==> src/rtl/demux_shkrimi.sv <==
// -----------------------------------------------------------------------------
// demux_shkrimi
//
// Write-back demultiplexer and register bank for the 16-bit CPU. One result
// word per cycle enters with a 3-bit destination select, is held for one
// cycle in a pending (commit) stage and is then written into one of eight
// destination registers. Two combinational read ports see committed contents,
// with forwarding from the pending stage so a freshly accepted write is
// visible immediately.
//
// Ports:
//   Clock      in   single clock, all state updates on rising edge
//   Reset_n    in   synchronous active-low reset
//   wr_valid   in   write request present
//   wr_ready   out  request can be accepted this cycle (= !stall)
//   wr_sel     in   destination register index 0..7
//   wr_data    in   word to write
//   stall      in   freeze commit stage; no commit, no accept
//   rd_sel_a   in   read port A index
//   rd_data_a  out  read port A data (combinational)
//   rd_sel_b   in   read port B index
//   rd_data_b  out  read port B data (combinational)
//   wr_count   out  committed writes to registers 1..7, modulo 256
//
// Handshake: a request transfers on a rising edge where wr_valid && wr_ready
// are both high and Reset_n is high. wr_ready depends only on stall, never on
// wr_valid or on pending occupancy, because the pending stage drains on every
// non-stalled edge in the same cycle it refills.
// -----------------------------------------------------------------------------
module demux_shkrimi #(
  parameter int WIDTH = 16,
  parameter int NREG  = 8   // select is fixed at 3 bits, so this must be 8
) (
  input  logic             Clock,
  input  logic             Reset_n,
  input  logic             wr_valid,
  output logic             wr_ready,
  input  logic [2:0]       wr_sel,
  input  logic [WIDTH-1:0] wr_data,
  input  logic             stall,
  input  logic [2:0]       rd_sel_a,
  output logic [WIDTH-1:0] rd_data_a,
  input  logic [2:0]       rd_sel_b,
  output logic [WIDTH-1:0] rd_data_b,
  output logic [7:0]       wr_count
);

  // Entry 0 exists only to keep indexing uniform; it is never written after
  // reset and the read ports bypass it anyway.
  logic [WIDTH-1:0] r_regs [0:NREG-1];

  // Pending (commit) stage
  logic             r_p_valid;
  logic [2:0]       r_p_sel;
  logic [WIDTH-1:0] r_p_data;

  logic [7:0]       r_wr_count;

  logic             w_commit;
  logic             w_fwd_a;
  logic             w_fwd_b;

  // A pending write to index 0 drains like any other entry but leaves no trace.
  assign w_commit = r_p_valid && (r_p_sel != 3'd0);

  always_ff @(posedge Clock) begin
    if (!Reset_n) begin
      // Reset wins over stall and over a same-edge accept; any pending entry
      // is dropped without committing.
      for (int i = 0; i < NREG; i++) begin
        r_regs[i] <= '0;
      end
      r_p_valid  <= 1'b0;
      r_p_sel    <= 3'd0;
      r_p_data   <= '0;
      r_wr_count <= 8'd0;
    end else if (!stall) begin
      if (w_commit) begin
        r_regs[r_p_sel] <= r_p_data;
        r_wr_count      <= r_wr_count + 8'd1;
      end
      // Old entry commits and new request is captured on the same edge.
      r_p_valid <= wr_valid;
      r_p_sel   <= wr_sel;
      r_p_data  <= wr_data;
    end
  end

  assign wr_ready = !stall;
  assign wr_count = r_wr_count;

  // Forwarding is gated by sel != 0 through the first branch of the read mux,
  // so a pending write to index 0 never shows up on a read port.
  assign w_fwd_a = r_p_valid && (r_p_sel == rd_sel_a);
  assign w_fwd_b = r_p_valid && (r_p_sel == rd_sel_b);

  assign rd_data_a = (rd_sel_a == 3'd0) ? '0 :
                     w_fwd_a            ? r_p_data : r_regs[rd_sel_a];
  assign rd_data_b = (rd_sel_b == 3'd0) ? '0 :
                     w_fwd_b            ? r_p_data : r_regs[rd_sel_b];

endmodule

==> config.mk <==
export PLATFORM = asap7
export DESIGN_NAME = demux_shkrimi
export DESIGN_NICKNAME = d
export VERILOG_FILES = /design/src/rtl/demux_shkrimi.sv
export SDC_FILE = /design/constraint.sdc
export NUM_CORES = 1
export LEC_CHECK = 0
export ABC_AREA = 1
export BUFFER_PORTS_ARGS = -buffer_cell BUFx2_ASAP7_75t_R
export CAP_MARGIN = 10
export CORE_MARGIN = 2.5
export CORE_UTILIZATION = 40
export CORNER = TC
export DETAILED_ROUTE_END_ITERATION = 10
export GPL_TIMING_DRIVEN = 0
export PLACE_DENSITY_LB_ADDON = 0.15
export SLEW_MARGIN = 20
export SYNTH_ARGS = -nofsm -noshare
export SYNTH_HDL_FRONTEND = slang
export SYNTH_SLANG_ARGS = --single-unit
==> constraint.sdc <==
# times in ps, capacitances in fF
create_clock -name Clock -period 780 [get_ports Clock]
set_input_delay 156 -clock Clock [delete_from_list [all_inputs] [get_ports Clock]]
set_output_delay 156 -clock Clock [all_outputs]
set_load 1 [all_outputs]
==> run summary, run 1 <==
status -> finished, final reports clean
CP cell instances -> BUFx3, NOR2x1, AND2x2, INVx1, BUFx6f, OAI21x1, AOI21x1, BUFx2
Comb pwr share -> 0.156
multi-input logic area -> 74.8 um^2
Vias -> 9444
Clk network pwr share -> 0.432
root buf cell -> BUFx4
Crit Path Class -> in2out
most common cell in the netlist -> OAI21x1
LEAKAGE -> 130 nW
unrepaired setup endpoints after global routing -> no
Post-Syn Area -> 129 um^2
share of layout cells above drive strength 1 -> 0.233
routed wl M4 -> 234 um
final setup margin -> 215 ps
Pins Over Slew Limit -> 0
Crit path max-delay family -> buffers and inverters
worst min path class -> reg2reg
clock slew at reported path FFs -> 15 ps
fin util -> 0.455
chip width -> 23.0 um
Synth Flop Type -> DFFHQNx1
Synth area leader -> DFFHQNx1
Clock Latency Late Sink -> 87 ps
final setup fails -> 0
M3 Wirelength -> 1710 um
Seq/Total Area, Yosys -> 0.316
sw frac -> 0.277
DRC -> 0
Cells after DPL -> 1270
# hold bufs at CTS -> 0
Net Switching -> 0.146 mW
DP HPWL -> 2780 um
Core Rows -> 65
Initial Utilization -> 0.410
Post-synth ARST share -> 0
Fin. Hold Viols -> 0
Setup Skew -> 6.63 ps
CTS tree -> built
Synth Net Count -> 1106
pin count of the biggest net entering global routing -> 17
Syn Area/Cell -> 0.120 um^2
Crit. End Element -> output port
Final TNS setup -> 0 ps
first-pass GRT wire length -> 5070 um
DP Worst Slack -> 218 ps
Layout Area Growth over Synthesis -> 10.8%
Area contributors post-synth -> DFFHQNx1 (32%), OAI21x1 (17%), NAND2x1 (13%), AOI21x1 (9.2%), OA21x2 (5.1%)
gp weighted congestion -> 0.591
slowest cell delay on critical path -> 43 ps
final WL -> 3450 um
#FFs+latches synth -> 140
ANT cells -> 0
Pint -> 0.381 mW
fin cells -> 1301
Seq pwr share -> 0.412
FF/Latch Area -> 40.8 um^2
CP Data Required Time -> 624 ps
mean routed wirelength per cell -> 2.65 um
startpoint types -> primary input
slew margin rel. -> 0.643
Power Total -> 0.527 mW
Post-Syn Instances -> 1077
Final Critical Period -> 565 ps
Die H -> 23.0 um
Final period util -> 0.724
grt ovf -> 0
postcts setup bufs -> 0
max-cap viol count -> 0
Slew @ Worst Pin -> 114 ps
Crit-path slowest cell -> INVx1
gr usage total -> 0.0781
IO Pins -> 70
post-cts resize count -> 0
critical-path maximum fanout -> 10
Fillers -> 1766
drt pass-1 iters -> 4
commonest cells in the netlist -> OAI21x1 (193), NAND2x1 (189), DFFHQNx1 (140)
# H-tree levels -> 4
vias per cell -> 7.26
Die ar. -> 528 um^2
vias in the first global route -> 8780
Worst Path Arrival -> 409 ps
CP bufs+invs -> 4
TritonCTS buffer count -> 17
M2 wire length -> 1410 um
CTS Buffer Depth -> 2
# port buffers -> 63
FMAX -> 1770 MHz
distinct cell type count after synthesis -> 27
largest vdd supply drop -> 1.45 mV
total core area -> 315 um^2
Initial DRC Count -> 163
Sink Count -> 140
Synth top area share -> 0.316
ANT nets after route -> 0
nets@finish -> 1188
pwr dens -> 3680 nW/um^2
Warnings, synthesis -> 1
-- worst paths after layout --
kind                  from            end  slack, ps  depth (start not counted)
min          r_regs[6][10]  r_regs[6][10]         59                          1
max reg2reg     r_p_sel[0]  r_regs[2][12]        458                          7
min reg2reg  r_regs[6][10]  r_regs[6][10]         59                          1
max            rd_sel_b[0]   rd_data_b[6]        215                          8
-- layout by cell type, fill, tap and decap left out, drive strengths merged --
master  count
AND2        5
AND3        7
AND4        1
AO21       55
AO22        7
AOI21     102
AOI22       2
BUF       171
DFFHQN    140
INV       145
NAND2     203
NAND3       1
NOR2       53
OA21       64
OAI21     193
OAI22      16
OR2         2
XNOR2       4
-- per-stage QoR --
stage	hold WS [ps]	instance area, um^2
after detailed placement	59.7	138
after global placement	59.1	138
after global routing	61.5	143
final	59.4	143
after floorplan	57.3	129
after CTS	59.7	143
-- routing by layer --
layer	global-route usage	share of wire	vias up
M3	0.162	0.50	348
M6	0	0	2
M4	0.0241	0.068	63
M7	0	0.00058	-
M5	0.0168	0.025	2
M2	0.174	0.41	5372
M1	-	-	3657
-- power groups by stage --
stage / logic, mW / clock network, mW / registers, mW
floorplan: 0.0633 / 0 / 0.224
global placement: 0.0821 / 0 / 0.224
detailed placement: 0.0822 / 0 / 0.224
CTS: 0.0824 / 0.229 / 0.217
global route: 0.0858 / 0.235 / 0.217
finish: 0.0820 / 0.228 / 0.217
-- registers in the layout, indices dropped and copies added, names as in the netlist --
name / flops
wr_count: 8
r_p_sel: 3
r_p_valid: 1
r_regs: 112
r_p_data: 16
-- logic make-up (layout without fill, tap and decap cells) --
family | Yosys count | in the layout | synth area share
compound gates | 439 | 439 | 0.382
buf+inv | 222 | 316 | 0.105
xor+xnor | 4 | 4 | 0.00497
flops | 140 | 140 | 0.316
simple gates | 272 | 272 | 0.192
-- layout make-up --
class,instances,share of cell area
inverter,139,0.0435
sequential,140,0.285
clock buffer,25,0.0352
multi-input combinational,715,0.522
tap,130,0.0265
buffer,83,0.0514
timing repair buffer,63,0.0321
clock inverter,6,0.00367
(Power assumes the default switching activity.)
==> run 2: changes to the inputs <==
Clock period 780 ps to 470 ps, I/O delays scaled along.
==> run summary, run 2 (same netlist as run 1, synthesis figures left out) <==
Worst Path Arrival -> 358 ps
Final TNS setup -> 0 ps
Initial Utilization -> 0.410
Clock Latency Late Sink -> 86 ps
most frequent cells in the layout -> OAI21x1 (193), NAND2x1 (189), DFFHQNx1 (139)
grt ovf -> 0
# H-tree levels -> 4
pwr dens -> 6110 nW/um^2
final setup margin -> 18.0 ps
Die ar. -> 528 um^2
# hold bufs at CTS -> 0
Fin. Hold Viols -> 0
sw frac -> 0.277
drt pass-1 iters -> 4
TritonCTS buffer count -> 17
Area after DPL -> 138 um^2
CTS tree -> built
Core Rows -> 65
gr usage total -> 0.0781
Min Hold Slack -> 44.2 ps
DRC -> 0
DP Worst Slack -> 32.5 ps
Sink Count -> 140
Pint -> 0.632 mW
Pins Over Slew Limit -> 0
largest vdd supply drop -> 2.40 mV
status -> finished, final reports clean
Crit Path Class -> reg2out
DP HPWL -> 2780 um
max-cap viol count -> 0
vias in the first global route -> 8780
Fillers -> 1765
unrepaired setup endpoints after global routing -> no
Clk network pwr share -> 0.432
Cells after DPL -> 1270
Layout Area Growth over Synthesis -> 10.9%
share of layout cells above drive strength 1 -> 0.235
final WL -> 3450 um
Final Critical Period -> 452 ps
root buf cell -> BUFx4
first-pass GRT wire length -> 5070 um
fin util -> 0.455
IO Pins -> 70
Seq pwr share -> 0.412
Die H -> 23.0 um
LEAKAGE -> 130 nW
# port buffers -> 63
Crit. End Element -> output port
CTS Buffer Depth -> 2
Net Switching -> 0.243 mW
most common cell after layout, fill and taps aside -> OAI21x1
nets@finish -> 1189
Initial DRC Count -> 169
startpoint types -> flop
final setup fails -> 0
mean routed wirelength per cell -> 2.65 um
CP Data Required Time -> 376 ps
chip width -> 23.0 um
Post-Layout Inst Area -> 143 um^2
worst min path class -> in2reg
fin cells -> 1302
Power Total -> 0.875 mW
ANT nets after route -> 0
Setup Skew -> 6.83 ps
clock slew at reported path FFs -> 15 ps
Vias -> 9499
slew margin rel. -> 0.650
Largest register FFs -> 112
Biggest register -> r_regs
vias per cell -> 7.30
FMAX -> 2210 MHz
critical-path maximum fanout -> 10
pin count of the biggest net entering global routing -> 17
ANT cells -> 0
total core area -> 315 um^2
gp weighted congestion -> 0.591
Final period util -> 0.962
Slew @ Worst Pin -> 112 ps
Comb pwr share -> 0.156
run 2: cell count changes in the layout (fill, tap and decap cells not counted), sizes merged:
| cell | previous run | this run |
|---|---|---|
| BUF | 171 | 172 |
run 2: layout make-up:
cell class                 instances  area (um^2)  area share
tap                              130         3.79      0.0265
clock inverter                     6        0.525     0.00366
buffer                            83         7.35      0.0513
inverter                         139         6.23      0.0435
sequential                       140         40.8       0.285
multi-input combinational        715         74.8       0.522
clock buffer                      25         5.03      0.0351
timing repair buffer              64         4.74      0.0331
run 2: final timing paths:
| check | startpoint | endpoint | slack (ps) | depth (start not counted) |
|---|---|---|---|---|
| hold / removal | wr_sel[0] | r_p_sel[0] | 44 | 3 |
| hold reg to reg | r_regs[6][10] | r_regs[6][10] | 59 | 1 |
| setup reg to reg | r_p_sel[1] | r_regs[2][12] | 167 | 8 |
| setup / recovery | r_p_sel[0] | rd_data_a[13] | 18 | 8 |
run 2: metal layers:
metal  up-vias  wire length, um  GRT usage
M1        3659                -          -
M2        5426             1400      0.174
M3         347             1720      0.162
M4          63              240     0.0241
M5           2               81     0.0168
M6           2                0          0
M7           -                3          0
run 2: power by group through the flow:
stage	registers, mW	logic, mW	clock network [mW]
after floorplan	0.372	0.105	0
after global placement	0.372	0.136	0
after detailed placement	0.372	0.136	0
after CTS	0.361	0.137	0.380
after global routing	0.360	0.143	0.391
final	0.360	0.137	0.378
run 2: critical path, cell delays in order, from the launching register on:
cell and delay [ps]:
DFFHQNx2 68, BUFx6f 25, AOI21x1 10, AND2x2 23, NAND2x1 19, BUFx3 37
BUFx4f 37, AOI21x1 20, BUFx2 24
run 2: timing repair:
| action | in CTS | in global routing |
|---|---|---|
| gates resized for setup | 0 | 1 |
| setup buffers | 0 | 1 |
| endpoints found under the setup margin | 0 | 15 |
==> run 3: changes to the inputs <==
Settings changed: PLACE_DENSITY set to 0.73, PLACE_DENSITY_LB_ADDON 0.15 to unset.
==> run summary, run 3 (same netlist as run 1, synthesis figures left out) <==
Worst Path Arrival -> 357 ps
most frequent cells in the layout -> OAI21x1 (193), NAND2x1 (189), DFFHQNx1 (139)
LEAKAGE -> 129 nW
Biggest register -> r_regs
Initial DRC Count -> 145
share of layout cells above drive strength 1 -> 0.235
# port buffers -> 63
CTS Buffer Depth -> 2
TritonCTS buffer count -> 17
Layout Area Growth over Synthesis -> 10.5%
Core Rows -> 65
Largest register FFs -> 112
status -> finished, final reports clean
Die H -> 23.0 um
vias in the first global route -> 8814
Slew @ Worst Pin -> 112 ps
drt pass-1 iters -> 4
Sink Count -> 140
chip width -> 23.0 um
CTS tree -> built
M2 wire length -> 1220 um
routed wl M4 -> 368 um
Final Critical Period -> 451 ps
ANT nets after route -> 0
IO Pins -> 70
pwr dens -> 5940 nW/um^2
max-cap viol count -> 0
Crit Path Class -> reg2out
Crit. End Element -> output port
fin util -> 0.454
mean routed wirelength per cell -> 2.47 um
Final TNS setup -> 0 ps
Clock Latency Late Sink -> 85 ps
# H-tree levels -> 4
unrepaired setup endpoints after global routing -> no
Fin. Hold Viols -> 0
worst min path class -> in2reg
Initial Utilization -> 0.410
slew margin rel. -> 0.651
root buf cell -> BUFx4
Final period util -> 0.960
pin count of the biggest net entering global routing -> 17
DRC -> 0
most common cell after layout, fill and taps aside -> OAI21x1
startpoint types -> flop
ANT cells -> 0
Pins Over Slew Limit -> 0
clock slew at reported path FFs -> 16 ps
critical-path maximum fanout -> 10
# hold bufs at CTS -> 0
Vias -> 9471
CP Data Required Time -> 376 ps
final setup fails -> 0
total core area -> 315 um^2
grt ovf -> 0
vias per cell -> 7.27
final WL -> 3220 um
largest vdd supply drop -> 2.44 mV
nets@finish -> 1188
first-pass GRT wire length -> 4870 um
gp weighted congestion -> 0.606
FMAX -> 2220 MHz
M3 Wirelength -> 1560 um
gr usage total -> 0.0732
Setup Skew -> 5.29 ps
DP HPWL -> 2610 um
Die ar. -> 528 um^2
==> run 3: cell types whose count changed in the layout (fill, tap and decap cells not counted) <==
| cell | before | now |
|---|---|---|
| BUFx4f | 9 | 7 |
| INVx3 | 3 | 5 |
| INVx6 | 0 | 2 |
| BUFx10 | 18 | 17 |
| BUFx24 | 2 | 1 |
| BUFx6f | 8 | 7 |
| INVx5 | 3 | 4 |
==> run 3: area by class of cell <==
type                            count  area, um^2
Timing Repair Buffer               63        4.59
Multi-Input combinational cell    715        74.8
Inverter                          139        6.23
Fill cell                        1642         172
Clock inverter                     11        1.01
Buffer                             83        7.35
Tap cell                          130        3.79
Sequential cell                   140        40.8
Clock buffer                       21        4.16
==> run 3: per-layer routing <==
| metal | share of wire | up-vias | GRT usage |
|---|---|---|---|
| M7 | 0 | - | 0 |
| M6 | 0 | 0 | 0 |
| M5 | 0.023 | 2 | 0.0160 |
| M4 | 0.11 | 61 | 0.0246 |
| M3 | 0.48 | 525 | 0.147 |
| M2 | 0.38 | 5225 | 0.167 |
| M1 | - | 3658 | - |
==> run 3: path summary, 6_finish.rpt <==
check | from | to | slack, ps | cells after the start
setup / recovery | r_p_sel[0] | rd_data_a[12] | 19 | 8
hold / removal | wr_sel[0] | r_p_sel[0] | 44 | 3
setup reg to reg | r_p_sel[0] | r_regs[2][14] | 169 | 7
hold reg to reg | r_regs[6][12] | r_regs[6][12] | 59 | 1
==> run 3: critical path, cell delays in order (launching register included) <==
cell,delay (ps)
DFFHQNx2,79
INVx4,20
NAND2x1,10
AND2x2,22
NAND2x1,19
BUFx3,36
BUFx4f,37
AOI21x1,19
BUFx2,24
==> run 3: per-stage QoR <==
step	instance area, um^2	hold WS, ps	setup slack [ps]	total power, mW	std cells
after detailed placement	138	59.3	31.4	0.507	1270
final	143	44.3	18.6	0.847	1302
after floorplan	129	57.3	104	0.477	1077
after CTS	143	44.1	14.6	0.849	1302
after global routing	143	38.6	1.53	0.866	1302
after global placement	138	59.2	34.2	0.506	1270
==> run 3: power by group <==
group | leakage [nW] | switching [mW] | internal, mW
Combinational | 90.8 | 0.0885 | 0.0466
Clock | 7.39 | 0.157 | 0.195
Sequential | 30.8 | 0.00217 | 0.358
Total | 129 | 0.248 | 0.600
==> run 3: repair_timing <==
item,CTS,global route
setup endpoints to repair,0,6
setup buffers,0,0
gates resized for setup,0,1
